[src/rtl/rf_pkg.sv]
// Shared types for the register-file write-back path.
package rf_pkg;
   localparam int XLEN   = 32;
   localparam int REG_AW = 5;

   typedef struct packed {
      logic [REG_AW-1:0] rd;
      logic [XLEN-1:0]   data;
   } wb_req_t;

   typedef enum logic {SRC_ALU, SRC_LOAD} wb_src_t;
endpackage

[src/rtl/rf_writeback_ctrl_fifo.sv]
// Load-result queue: synchronous FIFO of write-back requests.
module wb_fifo
   import rf_pkg::*;
#(
   parameter int DEPTH = 4
) (
   input  logic    clk,
   input  logic    rst_n,
   input  logic    push_i,
   input  logic    pop_i,
   input  wb_req_t wr_data_i,
   output wb_req_t rd_data_o,
   output logic    full_o,
   output logic    empty_o
);
   localparam int PW = $clog2(DEPTH) + 1;
   localparam int AW = PW - 1;

   wb_req_t        mem_q [DEPTH];
   logic [PW-1:0]  wr_ptr_q;
   logic [PW-1:0]  rd_ptr_q;
   logic [PW-1:0]  ptr_one;

   assign ptr_one   = {{(PW-1){1'b0}}, 1'b1};
   assign empty_o   = (wr_ptr_q == rd_ptr_q);
   // Extra pointer MSB distinguishes full from empty when the low bits match.
   assign full_o    = ((wr_ptr_q ^ rd_ptr_q) == {1'b1, {AW{1'b0}}});
   assign rd_data_o = mem_q[rd_ptr_q[AW-1:0]];

   always_ff @(posedge clk or negedge rst_n) begin
      if (!rst_n) begin
         wr_ptr_q <= '0;
         rd_ptr_q <= '0;
      end else begin
         if (push_i && !full_o) wr_ptr_q <= wr_ptr_q + ptr_one;
         if (pop_i && !empty_o) rd_ptr_q <= rd_ptr_q + ptr_one;
      end
   end

   always_ff @(posedge clk) begin
      if (push_i && !full_o) mem_q[wr_ptr_q[AW-1:0]] <= wr_data_i;
   end
endmodule

[src/rtl/rf_writeback_ctrl.sv]
// Register-file write-port controller: ALU/load arbitration, registered write
// stage, pending-load scoreboard and write-to-read forwarding.
module rf_writeback_ctrl #(
   parameter int LQ_DEPTH = 4,
   parameter int XLEN     = 32
) (
   input  logic            clk,
   input  logic            rst_n,
   input  logic            issue_valid,
   input  logic            issue_is_load,
   input  logic [4:0]      issue_rd,
   output logic            issue_ready,
   input  logic            alu_valid,
   input  logic [4:0]      alu_rd,
   input  logic [XLEN-1:0] alu_data,
   input  logic            ld_valid,
   output logic            ld_ready,
   input  logic [4:0]      ld_rd,
   input  logic [XLEN-1:0] ld_data,
   input  logic [4:0]      raddr1,
   input  logic [4:0]      raddr2,
   output logic            busy1,
   output logic            busy2,
   output logic            fwd_valid1,
   output logic            fwd_valid2,
   output logic [XLEN-1:0] fwd_data1,
   output logic [XLEN-1:0] fwd_data2,
   output logic            rfwrite,
   output logic [4:0]      waddr,
   output logic [XLEN-1:0] wdata
);
   import rf_pkg::*;

   wb_req_t         q_head;
   wb_req_t         ld_req;
   wb_req_t         sel_req;
   logic            q_full;
   logic            q_empty;
   logic            q_push;
   logic            q_pop;
   logic            ld_acc;
   logic            sel_valid;
   wb_src_t         sel_src;
   logic [31:0]     pending_q;
   logic [31:0]     pending_d;
   logic            rfwrite_q;
   logic [4:0]      waddr_q;
   logic [XLEN-1:0] wdata_q;

   assign ld_req.rd   = ld_rd;
   assign ld_req.data = ld_data;
   assign ld_ready    = !q_full;
   assign ld_acc      = ld_valid && ld_ready;

   wb_fifo #(.DEPTH(LQ_DEPTH)) u_lq (
      .clk       (clk),
      .rst_n     (rst_n),
      .push_i    (q_push),
      .pop_i     (q_pop),
      .wr_data_i (ld_req),
      .rd_data_o (q_head),
      .full_o    (q_full),
      .empty_o   (q_empty)
   );

   // ALU first, then the queue head; a load bypasses only an empty queue.
   always_comb begin
      sel_valid = 1'b0;
      sel_src   = SRC_ALU;
      sel_req   = '0;
      q_push    = 1'b0;
      q_pop     = 1'b0;
      if (alu_valid) begin
         sel_valid    = 1'b1;
         sel_req.rd   = alu_rd;
         sel_req.data = alu_data;
         q_push       = ld_acc;
      end else if (!q_empty) begin
         sel_valid = 1'b1;
         sel_src   = SRC_LOAD;
         sel_req   = q_head;
         q_pop     = 1'b1;
         q_push    = ld_acc;
      end else if (ld_acc) begin
         sel_valid = 1'b1;
         sel_src   = SRC_LOAD;
         sel_req   = ld_req;
      end
   end

   assign issue_ready = !(issue_is_load && pending_q[issue_rd]);

   always_comb begin
      pending_d = pending_q;
      if (sel_valid && sel_src == SRC_LOAD) pending_d[sel_req.rd] = 1'b0;
      if (issue_valid && issue_is_load && issue_ready && issue_rd != 5'd0)
         pending_d[issue_rd] = 1'b1;
   end

   always_ff @(posedge clk or negedge rst_n) begin
      if (!rst_n) begin
         pending_q <= '0;
         rfwrite_q <= 1'b0;
         waddr_q   <= '0;
         wdata_q   <= '0;
      end else begin
         pending_q <= pending_d;
         rfwrite_q <= sel_valid && (sel_req.rd != 5'd0);
         if (sel_valid) begin
            waddr_q <= sel_req.rd;
            wdata_q <= sel_req.data;
         end
      end
   end

   assign rfwrite    = rfwrite_q;
   assign waddr      = waddr_q;
   assign wdata      = wdata_q;

   assign busy1      = (raddr1 != 5'd0) && pending_q[raddr1];
   assign busy2      = (raddr2 != 5'd0) && pending_q[raddr2];
   assign fwd_valid1 = rfwrite_q && (waddr_q == raddr1) && (raddr1 != 5'd0);
   assign fwd_valid2 = rfwrite_q && (waddr_q == raddr2) && (raddr2 != 5'd0);
   assign fwd_data1  = wdata_q;
   assign fwd_data2  = wdata_q;
endmodule

[config.mk]
export PLATFORM = asap7
export DESIGN_NAME = rf_writeback_ctrl
export DESIGN_NICKNAME = d
export VERILOG_FILES = /design/src/rtl/rf_pkg.sv /design/src/rtl/rf_writeback_ctrl_fifo.sv /design/src/rtl/rf_writeback_ctrl.sv
export SDC_FILE = /design/constraint.sdc
export NUM_CORES = 1
export LEC_CHECK = 0
export BUFFER_PORTS_ARGS = -buffer_cell BUFx4_ASAP7_75t_R
export CAP_MARGIN = 10
export CORE_MARGIN = 1.2
export CORE_UTILIZATION = 40
export CORNER = WC
export CTS_CLUSTER_SIZE = 14
export DETAILED_ROUTE_END_ITERATION = 10
export SYNTH_ARGS = -nofsm -noshare
export SYNTH_HDL_FRONTEND = slang
export SYNTH_SLANG_ARGS = --single-unit
[constraint.sdc]
# times in ps, capacitances in fF
create_clock -name clk -period 615 [get_ports clk]
set_clock_uncertainty 20 [all_clocks]
set_input_delay 30.75 -clock clk [delete_from_list [all_inputs] [get_ports clk]]
set_output_delay 30.75 -clock clk [all_outputs]
set_load 3 [all_outputs]
==> summary.md, run 1 <==
| Metric | Value |
|---|---|
| Outcome | `complete, no violations` |
| CP max FO | `16` |
| Ranking of synthesized cells by area | `DFFHQNx1 23%, DFFASRHQNx1 16%, NAND2x1 13%, OA21x2 10%, OA211x2 9.1%` |
| WL/cell | `2.365 um` |
| # rows | `79` |
| Data arrival, critical path | `693 ps` |
| Comb pwr share | `55.4%` |
| Core ar. | `457.3 um2` |
| CTS root buf | `BUFx8` |
| Num ports | `203` |
| Die Ht | `23.92 um` |
| Via count | `14.91k` |
| Sw Ratio | `35.98%` |
| Most frequent cells after synthesis | `266 x NAND2x1, 197 x BUFx2, 182 x OA21x2` |
| Worst hold path type | `input pin to flip-flop` |
| Synth Flop Type | `DFFHQNx1` |
| Setup crit end kind | `flip-flop` |
| CTS Buf Count | `19` |
| Synth top area share | `23.29%` |
| ANT nets after route | `0` |
| Port Buffers | `202` |
| Sw Pwr | `823.6 uW` |
| Post-Syn Instances | `1490` |
| Clock H-tree levels | `1` |
| Clock power share | `12.8%` |
| Type of the worst setup path | `flip-flop to flip-flop` |
| Setup violators final | `0` |
| GRT Resource Usage Total | `9.857%` |
| Syn avg cell area | `0.1244 um2` |
| Placer Congestion | `0.5688` |
| Post-synth cell types | `32` |
| Max Cap Violations | `0` |
| Unrepaired setup endpoints after global routing | `no` |
| FF-to-FF setup slack | `18 ps` |
| Vias in the first global route | `13.31k` |
| Async S/R FF share, synth | `33.93%` |
| First-pass GRT wire length | `7288 um` |
| Fillers | `2437` |
| Worst R2R Path Depth | `8` |
| Final nets | `1963` |
| Die area | `572.4 um2` |
| Share of layout cells above drive strength 1 | `47.68%` |
| Hold Vio Cnt, Final | `0` |
| Power, Total | `2289 uW` |
| Drc violations | `0` |
| Initial Utilization | `40.53%` |
| Period utilization | `97.10%` |
| Design area | `226.7 um2` |
| Worst setup SP type | `flip-flop` |
| Sink Count | `224` |
| Final setup TNS | `0 ps` |
| RR Endpoint | `pending_q[29]$_DFF_PN0_` |
| Pre-Repair DR Iteration Count | `4` |
| Sequential share of power | `31.9%` |
| Flops & latches, synth | `224` |
| Final WL | `4813 um` |
| Seq/Total Area, Yosys | `38.83%` |
| Worst-margin pin slew | `214.6 ps` |
| N_diodes | `0` |
| Clock Tree Buf Depth | `3` |
| Max IR drop VDD | `4736 uV` |
| Die width | `23.92 um` |
| PD cells | `10100 nW/um2` |
| Total global routing overflow | `0` |
| Leading area contributor after synthesis | `DFFHQNx1` |
| Vias per inst | `7.325` |
| # Post-CTS Setup Buffers | `0` |
| Pin count of the biggest net entering global routing | `53` |
| Fin crit period | `597.1 ps` |
| HP Start | `ld_rd[0]` |
| CTS tree | `built` |
| Synth-to-Final Area Change | `22.30%` |
| Yosys warnings | `1` |
| HPWL Detailed | `3169 um` |
| CTS clk-pin slew, worst paths | `20 ps` |
| Relative slew slack | `32.93%` |
| Cell depth of the worst hold path | `4` |
| CP Data Required Time | `711 ps` |
| Hold endpoint | `waddr[0]$_DFFE_PN0P_` |
| Placed inst area | `201.2 um2` |
| Most frequent cell after synthesis | `NAND2x1` |
| First DRT Iteration DRCs | `453` |
| Cell area after synthesis | `185.3 um2` |
| Worst skew pair latency | `126 ps` |
| R2r startpoint | `u_lq.wr_ptr_q[2]$_DFFE_PN0P_` |
| Pleak | `2.447 uW` |
| Peak Freq | `1.675 GHz` |
| Pint | `1463 uW` |
| Final slew viol count | `0` |
==> layer usage <==
layer | track usage (%) | share of wire [%] | wire, um
M2 | 25.09 | 42 | 2000
M7 | 0 | 0 | 0
M3 | 19.10 | 46 | 2223
M6 | 0 | 0 | 0
M5 | 1.965 | 3.0 | 143
M4 | 1.967 | 9.3 | 446
==> cells in the final DEF, fill, tap and decap left out, types with 2 or more instances in the layout <==
master	count
BUFx5	3
BUFx16f	16
BUFx2	284
AO221x1	24
BUFx6f	6
AND2x2	17
XNOR2x2	5
AND4x1	20
AO21x1	31
INVx2	2
OR4x1	16
XOR2x2	13
AO22x1	4
OR3x1	44
TIEHIx1	76
OA211x2	144
BUFx4	203
NOR2x1	8
AND3x1	44
DFFASRHQNx1	76
OR2x2	6
AO32x1	32
DFFHQNx1	148
BUFx8	4
OA21x2	182
OAI21x1	7
INVx1	162
BUFx3	7
OR5x1	20
NAND2x1	266
==> worst max-delay path by stage <==
stage | start | to | slack, ps
6_report | u_lq.wr_ptr_q[2]$_DFFE_PN0P_ | pending_q[29]$_DFF_PN0_ | 18
4_1_cts | u_lq.rd_ptr_q[2]$_DFFE_PN0P_ | fwd_data1[22]$_DFFE_PN0P_ | 13
2_1_floorplan | u_lq.wr_ptr_q[1]$_DFFE_PN0P_ | pending_q[24]$_DFF_PN0_ | 61
3_3_place_gp | u_lq.rd_ptr_q[1]$_DFFE_PN0P_ | pending_q[24]$_DFF_PN0_ | 48
3_5_place_dp | u_lq.rd_ptr_q[1]$_DFFE_PN0P_ | pending_q[16]$_DFF_PN0_ | 42
5_1_grt | u_lq.wr_ptr_q[2]$_DFFE_PN0P_ | pending_q[29]$_DFF_PN0_ | 6
==> sequential cells by signal, summed over array words and instances, names as in the netlist <==
register / count
u_lq.wr_ptr_q: 3
u_lq.rd_ptr_q: 3
u_lq.mem_q: 148
waddr: 5
fwd_data1: 32
rfwrite: 1
pending_q: 32
==> cell type report <==
cell class                      instances  area, um2  share of cell area [%]
Multi-Input combinational cell        889      90.32                   39.85
Clock inverter                          1     0.1458                 0.06433
Tap cell                              158      4.607                   2.033
Clock buffer                           29      6.386                   2.817
Tie cell                               76      3.324                   1.467
Timing Repair Buffer                  494      42.70                   18.84
Inverter                              164      7.203                   3.178
Sequential cell                       224      71.97                   31.75
==> power groups by stage <==
stage / Combinational, uW / Sequential, uW / Clock (uW)
2_1_floorplan: 1020 / 725 / 0
3_3_place_gp: 1180 / 738 / 0
3_5_place_dp: 1190 / 738 / 0
4_1_cts: 1270 / 730 / 295
5_1_grt: 1330 / 740 / 306
6_report: 1270 / 730 / 292
==> critical path, cell delays in order (launching register included) <==
cell and delay (ps):
DFFASRHQNx1 110, XNOR2x2 63, AND3x1 66, BUFx2 71, AND2x2 42, OAI21x1 55
OR5x1 83, AO22x1 42, BUFx2 29
==> stage by stage <==
step | hold WS (ps) | cells | worst slack, ps | util, %
after detailed placement | 60.14 | 1748 | 41.78 | 44.01
after floorplan | -17.50 | 1565 | 61.42 | -
after CTS | 0.1216 | 2033 | 12.98 | 49.53
final | 4.331 | 2035 | 17.86 | 49.57
after global placement | 59.99 | 1748 | 47.92 | 44.01
after global routing | 0.8895 | 2035 | 6.306 | 49.57
==> logic make-up after synthesis <==
| kind of cell | after synthesis | share of synthesized area, % |
|---|---|---|
| compound gates | 426 | 25.36 |
| xor+xnor | 19 | 1.652 |
| buf+inv | 376 | 12.41 |
| flops | 224 | 38.83 |
| other cells | 1 | 0.02360 |
| simple gates | 444 | 21.72 |
==> timing repair <==
action	CTS	global route
setup endpoints to repair	0	19
hold endpoints to repair	251	3
hold buffers	255	2
No activity file was read; power rests on OpenSTA's default activity.
==> inputs of run 2 (changes only) <==
- CELL_PAD_IN_SITES_DETAIL_PLACEMENT: unset -> 1
- CELL_PAD_IN_SITES_GLOBAL_PLACEMENT: unset -> 2
- CORE_UTILIZATION: 40 -> 38
- PLACE_DENSITY_LB_ADDON: unset -> 0.1
==> summary.md, run 2 (synthesis results as in run 1) <==
| Metric | Value |
|---|---|
| Outcome | `complete, no violations` |
| Fin crit period | `595.2 ps (-1.895 ps)` |
| GRT Resource Usage Total | `10.39% (+0.53 points)` |
| Via count | `15.01k (+0.72%)` |
| Hold Vio Cnt, Final | `0 (unchanged)` |
| CP max FO | `26 (+10)` |
| CP Cell Sequence | `BUFx3 > INVx2 > OA211x2 > OA211x2 > NOR2x1 > OR5x1 > AO22x1 > BUFx2` |
| Most common cell after layout, fill and taps aside | `BUFx2` |
| Vias in the first global route | `13.89k (+4.4%)` |
| First-pass GRT wire length | `7886 um (+8.2%)` |
| ANT nets after route | `0 (unchanged)` |
| Final slew viol count | `0 (unchanged)` |
| Total global routing overflow | `0 (unchanged)` |
| Data arrival, critical path | `668 ps (-25 ps)` |
| Worst skew pair latency | `125 ps (about the same)` |
| Sink Count | `224 (unchanged)` |
| Setup violators final | `0 (unchanged)` |
| HPWL Detailed | `3372 um (+6.4%)` |
| CTS clk-pin slew, worst paths | `20 ps (about the same)` |
| # Post-CTS Setup Buffers | `0 (unchanged)` |
| Peak Freq | `1.680 GHz (+0.32%)` |
| Die Ht | `24.48 um (+2.3%)` |
| Most frequent cells in the layout | `287 x BUFx2, 266 x NAND2x1, 202 x BUFx4, 182 x OA21x2, 162 x INVx1` |
| Num ports | `203 (unchanged)` |
| CP delay by family, top | `compound AO/OA/AOI/OAI gates` |
| Synth-to-Final Area Change | `22.67%` |
| Final setup TNS | `0 ps (unchanged)` |
| Die width | `24.48 um (+2.3%)` |
| Max FFs per register | `148 (unchanged)` |
| WL/cell | `2.585 um (+9.3%)` |
| Clock Tree Buf Depth | `3 (unchanged)` |
| CTS tree | `built` |
| Die area | `599.4 um2 (+4.7%)` |
| Placed Cells | `1753 (+0.29%)` |
| CP bufs+invs | `3 (+1)` |
| Most used cell along the critical path | `OA211x2` |
| Max incr delay on CP | `96 ps (-14 ps)` |
| Clock H-tree levels | `1 (unchanged)` |
| Post-layout util | `47.18% (-2.4 points)` |
| Max IR drop VDD | `5200 uV (+9.8%)` |
| PD cells | `10070 nW/um2 (-0.29%)` |
| Max Cap Violations | `0 (unchanged)` |
| Initial Utilization | `38.46% (-2.1 points)` |
| Final WL | `5288 um (+9.9%)` |
| Type of the worst setup path | `flip-flop to flip-flop` |
| Pre-Repair DR Iteration Count | `4 (unchanged)` |
| CTS Buf Count | `19 (unchanged)` |
| Setup crit end kind | `flip-flop` |
| N_diodes | `0 (unchanged)` |
| Share of layout cells above drive strength 1 | `47.88% (+0.19 points)` |
| # rows | `81 (+2.5%)` |
| Pin count of the biggest net entering global routing | `77 (+45%)` |
| CP max-delay cell | `DFFASRHQNx1` |
| Relative slew slack | `18.46% (-14 points)` |
| Drc violations | `0 (unchanged)` |
| Final nets | `1968 (+0.25%)` |
| Period utilization | `96.79% (-0.31 points)` |
| Post-Layout Cell Count | `2046 (+0.54%)` |
| CTS root buf | `BUFx8` |
| First DRT Iteration DRCs | `324 (-28%)` |
| Worst hold path type | `input pin to async pin` |
| Pleak | `2.455 uW (+0.32%)` |
| Vias per inst | `7.338 (+0.18%)` |
| Core ar. | `481.8 um2 (+5.4%)` |
| Placer Congestion | `0.5391 (-5.2%)` |
| CP Data Required Time | `688 ps (-24 ps)` |
| Port Buffers | `202 (unchanged)` |
| Worst setup SP type | `flip-flop` |
| Worst-margin pin slew | `260.9 ps (+46.30 ps)` |
| Unrepaired setup endpoints after global routing | `yes` |
==> run 2: changes by cell type in the layout (fill, tap and decap cells not counted) <==
| cell | delta |
|---|---|
| BUFx2 | +3 |
| BUFx3 | +5 |
| BUFx4f | +1 |
| BUFx4 | -1 |
| BUFx5 | -1 |
==> run 2: through the flow <==
| step | total power, uW | cell area (um2) | worst slack (ps) | hold slack [ps] |
|---|---|---|---|---|
| 3_3_place_gp | 1935 | 201.5 | 24.41 | 63.10 |
| 2_1_floorplan | 1742 | 188.6 | 61.42 | -17.50 |
| 5_1_grt | 2378 | 227.3 | -0.6419 | 1.456 |
| 4_1_cts | 2297 | 227.0 | 6.041 | 0.1015 |
| 3_5_place_dp | 1941 | 201.5 | 18.33 | 63.53 |
| 6_report | 2289 | 227.3 | 19.75 | 5.820 |
==> run 2: path summary, 6_finish.rpt <==
path | from | to | slack, ps | cells after the start
setup / recovery | u_lq.rd_ptr_q[1]$_DFFE_PN0P_ | pending_q[31]$_DFF_PN0_ | 20 | 8
hold / removal | rst_n | pending_q[29]$_DFF_PN0_ | 6 | 5
setup reg to reg | u_lq.rd_ptr_q[1]$_DFFE_PN0P_ | pending_q[31]$_DFF_PN0_ | 20 | 8
hold reg to reg | u_lq.mem_q[1][32]$_DFFE_PP_ | u_lq.mem_q[1][32]$_DFFE_PP_ | 77 | 2
max in group asynchronous | rst_n | pending_q[24]$_DFF_PN0_ | 510 | 5
min in group clk | ld_rd[4] | u_lq.mem_q[1][36]$_DFFE_PP_ | 7 | 4
==> run 2: per-layer routing <==
layer,share of wire (%),wire length [um],GRT usage [%],vias to the layer above
M4,6.9,367,1.825,178
M5,3.3,172,2.074,0
M6,0,0,0,0
M7,0,0,0,-
M2,42,2203,25.27,8404
M3,48,2544,21.30,730
M1,-,-,-,5702
==> run 2: what timing repair did <==
| item | 4_1_cts | 5_1_grt |
|---|---|---|
| endpoints found under the setup margin | 0 | 30 |
| hold buffers | 258 | 3 |
| hold endpoints to repair | 253 | 4 |
==> run 2: where the power goes <==
group / internal [uW] / leakage [uW] / switching [uW]
Clock: 168 / 0.137 / 128
Sequential: 616 / 0.656 / 112
Combinational: 671 / 1.66 / 591
==> run 2: tightest hold or removal path, stage by stage <==
cell and delay, ps:
BUFx2 19, BUFx2 23, BUFx2 23, BUFx4 37, BUFx8 62
==> run 2: cell type report <==
cell class	count	area, um2
Clock buffer	31	6.532
Tap cell	162	4.724
Multi-Input combinational cell	889	90.32
Fill cell	3311	254.5
Inverter	164	7.203
Tie cell	76	3.324
Clock inverter	1	0.1458
Sequential cell	224	71.97
Timing Repair Buffer	499	43.11
==> inputs of run 3 (changes only) <==
==> constraint.sdc (replaced) <==
# times in ps, capacitances in fF
create_clock -name clk -period 615 [get_ports clk]
set_clock_uncertainty 20 [all_clocks]
set_input_delay 92.25 -clock clk [delete_from_list [all_inputs] [get_ports clk]]
set_output_delay 92.25 -clock clk [all_outputs]
set_load 3 [all_outputs]
==> summary.md, run 3 (synthesis results as in run 1) <==
| Metric | Value |
|---|---|
| Outcome | `complete, no violations` |
| # rows | `81 (unchanged)` |
| Max Cap Violations | `0 (unchanged)` |
| Final setup TNS | `0 ps (unchanged)` |
| Max FFs per register | `148 (unchanged)` |
| CTS clk-pin slew, worst paths | `19 ps (about the same)` |
| Worst-margin pin slew | `234.1 ps (-26.86 ps)` |
| CP max FO | `4 (-85%)` |
| Worst hold path type | `input pin to flip-flop` |
| Initial Utilization | `38.46% (unchanged)` |
| First DRT Iteration DRCs | `366 (+13%)` |
| Fin crit period | `607.8 ps (+12.60 ps)` |
| CTS tree | `built` |
| N_diodes | `0 (unchanged)` |
| First-pass GRT wire length | `7409 um (-6.0%)` |
| Sw Pwr | `814.8 uW (-2.0%)` |
| Clock Tree Buf Depth | `3 (unchanged)` |
| CP max-delay cell | `DFFASRHQNx1` |
| Power, Total | `2238 uW (-2.3%)` |
| Data arrival, critical path | `496 ps (-172 ps)` |
| Type of the worst setup path | `flip-flop to output port` |
| CP bufs+invs | `1 (-2)` |
| Relative slew slack | `26.85% (+8.4 points)` |
| Share of layout cells above drive strength 1 | `41.86% (-6.0 points)` |
| Synth-to-Final Area Change | `15.14%` |
| Setup violators final | `0 (unchanged)` |
| Total global routing overflow | `0 (unchanged)` |
| Final nets | `1772 (-10%)` |
| Unrepaired setup endpoints after global routing | `yes` |
| Worst setup SP type | `flip-flop` |
| Final WL | `4957 um (-6.3%)` |
| Placer Congestion | `0.5374 (-0.32%)` |
| HPWL Detailed | `3330 um (-1.3%)` |
| Max incr delay on CP | `119 ps (+24 ps)` |
| Pleak | `2.280 uW (-7.1%)` |
| Sink Count | `224 (unchanged)` |
| Die Ht | `24.48 um (unchanged)` |
| Setup crit end kind | `output port` |
| Most common cell after layout, fill and taps aside | `NAND2x1` |
| Design area | `213.4 um2 (-6.1%)` |
| Max IR drop VDD | `4156 uV (-20%)` |
| Peak Freq | `1.645 GHz (-2.1%)` |
| Worst skew pair latency | `126 ps (about the same)` |
| WL/cell | `2.678 um (+3.6%)` |
| Comb pwr share | `54.2% (-1.0 points)` |
| Sw Ratio | `36.42% (+0.10 points)` |
| Sequential share of power | `32.5% (+0.7 points)` |
| Placed inst area | `201.9 um2 (+0.24%)` |
| Port Buffers | `202 (unchanged)` |
| CP Data Required Time | `503 ps (-185 ps)` |
| Pin count of the biggest net entering global routing | `69 (-10%)` |
| CP delay by family, top | `simple AND/OR/NAND/NOR gates` |
| CTS Buf Count | `19 (unchanged)` |
| Area of the multi-input gates | `90.32 um2 (unchanged)` |
| Pre-Repair DR Iteration Count | `4 (unchanged)` |
| Fillers | `3081 (-6.9%)` |
| Core ar. | `481.8 um2 (unchanged)` |
| Final slew viol count | `0 (unchanged)` |
| ANT nets after route | `0 (unchanged)` |
| GRT Resource Usage Total | `9.730% (-0.66 points)` |
| Clock H-tree levels | `1 (unchanged)` |
| Register area | `71.97 um2 (unchanged)` |
| Most frequent cells in the layout | `266 x NAND2x1, 199 x BUFx4, 182 x OA21x2, 162 x INVx1, 148 x DFFHQNx1` |
| Via count | `13.97k (-7.0%)` |
| Hold Vio Cnt, Final | `0 (unchanged)` |
| Die area | `599.4 um2 (unchanged)` |
| CTS root buf | `BUFx8` |
| Num ports | `203 (unchanged)` |
| Pint | `1420 uW (-2.4%)` |
| Drc violations | `0 (unchanged)` |
| PD cells | `10490 nW/um2 (+4.1%)` |
| Die width | `24.48 um (unchanged)` |
| Vias per inst | `7.546 (+2.8%)` |
| Clock power share | `13.3% (+0.4 points)` |
| CP Cell Sequence | `NAND2x1 > OA211x2 > OR3x1 > AND3x1 > OR3x1 > AND3x1 > BUFx6f` |
| Vias in the first global route | `12.96k (-6.7%)` |
| Period utilization | `98.84% (+2.0 points)` |
[run 3: path summary, 6_finish.rpt]
path | from | endpoint | slack, ps | cells past startpoint
max | pending_q[6]$_DFF_PN0_ | busy1 | 7 | 7
min | ld_rd[3] | u_lq.mem_q[3][35]$_DFFE_PP_ | 6 | 2
max reg2reg | u_lq.wr_ptr_q[2]$_DFFE_PN0P_ | fwd_data1[13]$_DFFE_PN0P_ | 17 | 6
min reg2reg | u_lq.mem_q[3][7]$_DFFE_PP_ | u_lq.mem_q[3][7]$_DFFE_PP_ | 77 | 2
max in group asynchronous | rst_n | u_lq.rd_ptr_q[0]$_DFFE_PN0P_ | 415 | 3
min in group asynchronous | rst_n | waddr[1]$_DFFE_PN0P_ | 9 | 2
[run 3: power by group through the flow]
stage          clock (uW)  combinational (uW)  sequential, uW
6_report              298                1210             728
2_1_floorplan           0                1020             725
3_3_place_gp            0                1200             738
3_5_place_dp            0                1210             739
5_1_grt               314                1280             738
4_1_cts               303                1220             731
[run 3: layout make-up]
class / instances / share of cell area, %
Sequential cell: 224 / 33.73
Tap cell: 162 / 2.214
Timing Repair Buffer: 303 / 13.63
Clock buffer: 32 / 3.095
Multi-Input combinational cell: 889 / 42.33
Clock inverter: 1 / 0.06833
Inverter: 164 / 3.375
Tie cell: 76 / 1.558
[run 3: worst reg2reg max path: cells and delay by family (launching register included)]
kind | cells | stage delay, ps
buf+inv | 2 | 150
simple gates | 2 | 138
flops | 1 | 110
compound gates | 1 | 80
xor+xnor | 1 | 64
[run 3: what timing repair did]
item	in CTS	in global routing
resized for setup	6	3
endpoints found under the hold margin	160	11
hold buffers	54	5
setup endpoints to repair	3	35
setup buffers	1	2
pin swaps	14	8
[run 3: per-layer routing]
layer	routed length (um)	part of all wire [%]	track usage [%]
M2	2133	43	24.02
M3	2334	47	19.39
M4	310	6.3	1.832
M5	178	3.6	2.216
M6	0	0	0
M7	0	0	0
[run 3: stage by stage]
stage | utilization, % | std cells | hold WS [ps] | setup WS (ps)
final | 44.28 | 1851 | 6.373 | 7.154
after global routing | 44.28 | 1851 | 0.06166 | -10.67
after CTS | 44.17 | 1844 | 0.5620 | -4.599
after detailed placement | 41.91 | 1756 | 77.01 | 10.98
after global placement | 41.91 | 1756 | 76.51 | 24.82
after floorplan | - | 1565 | 44.00 | 60.41
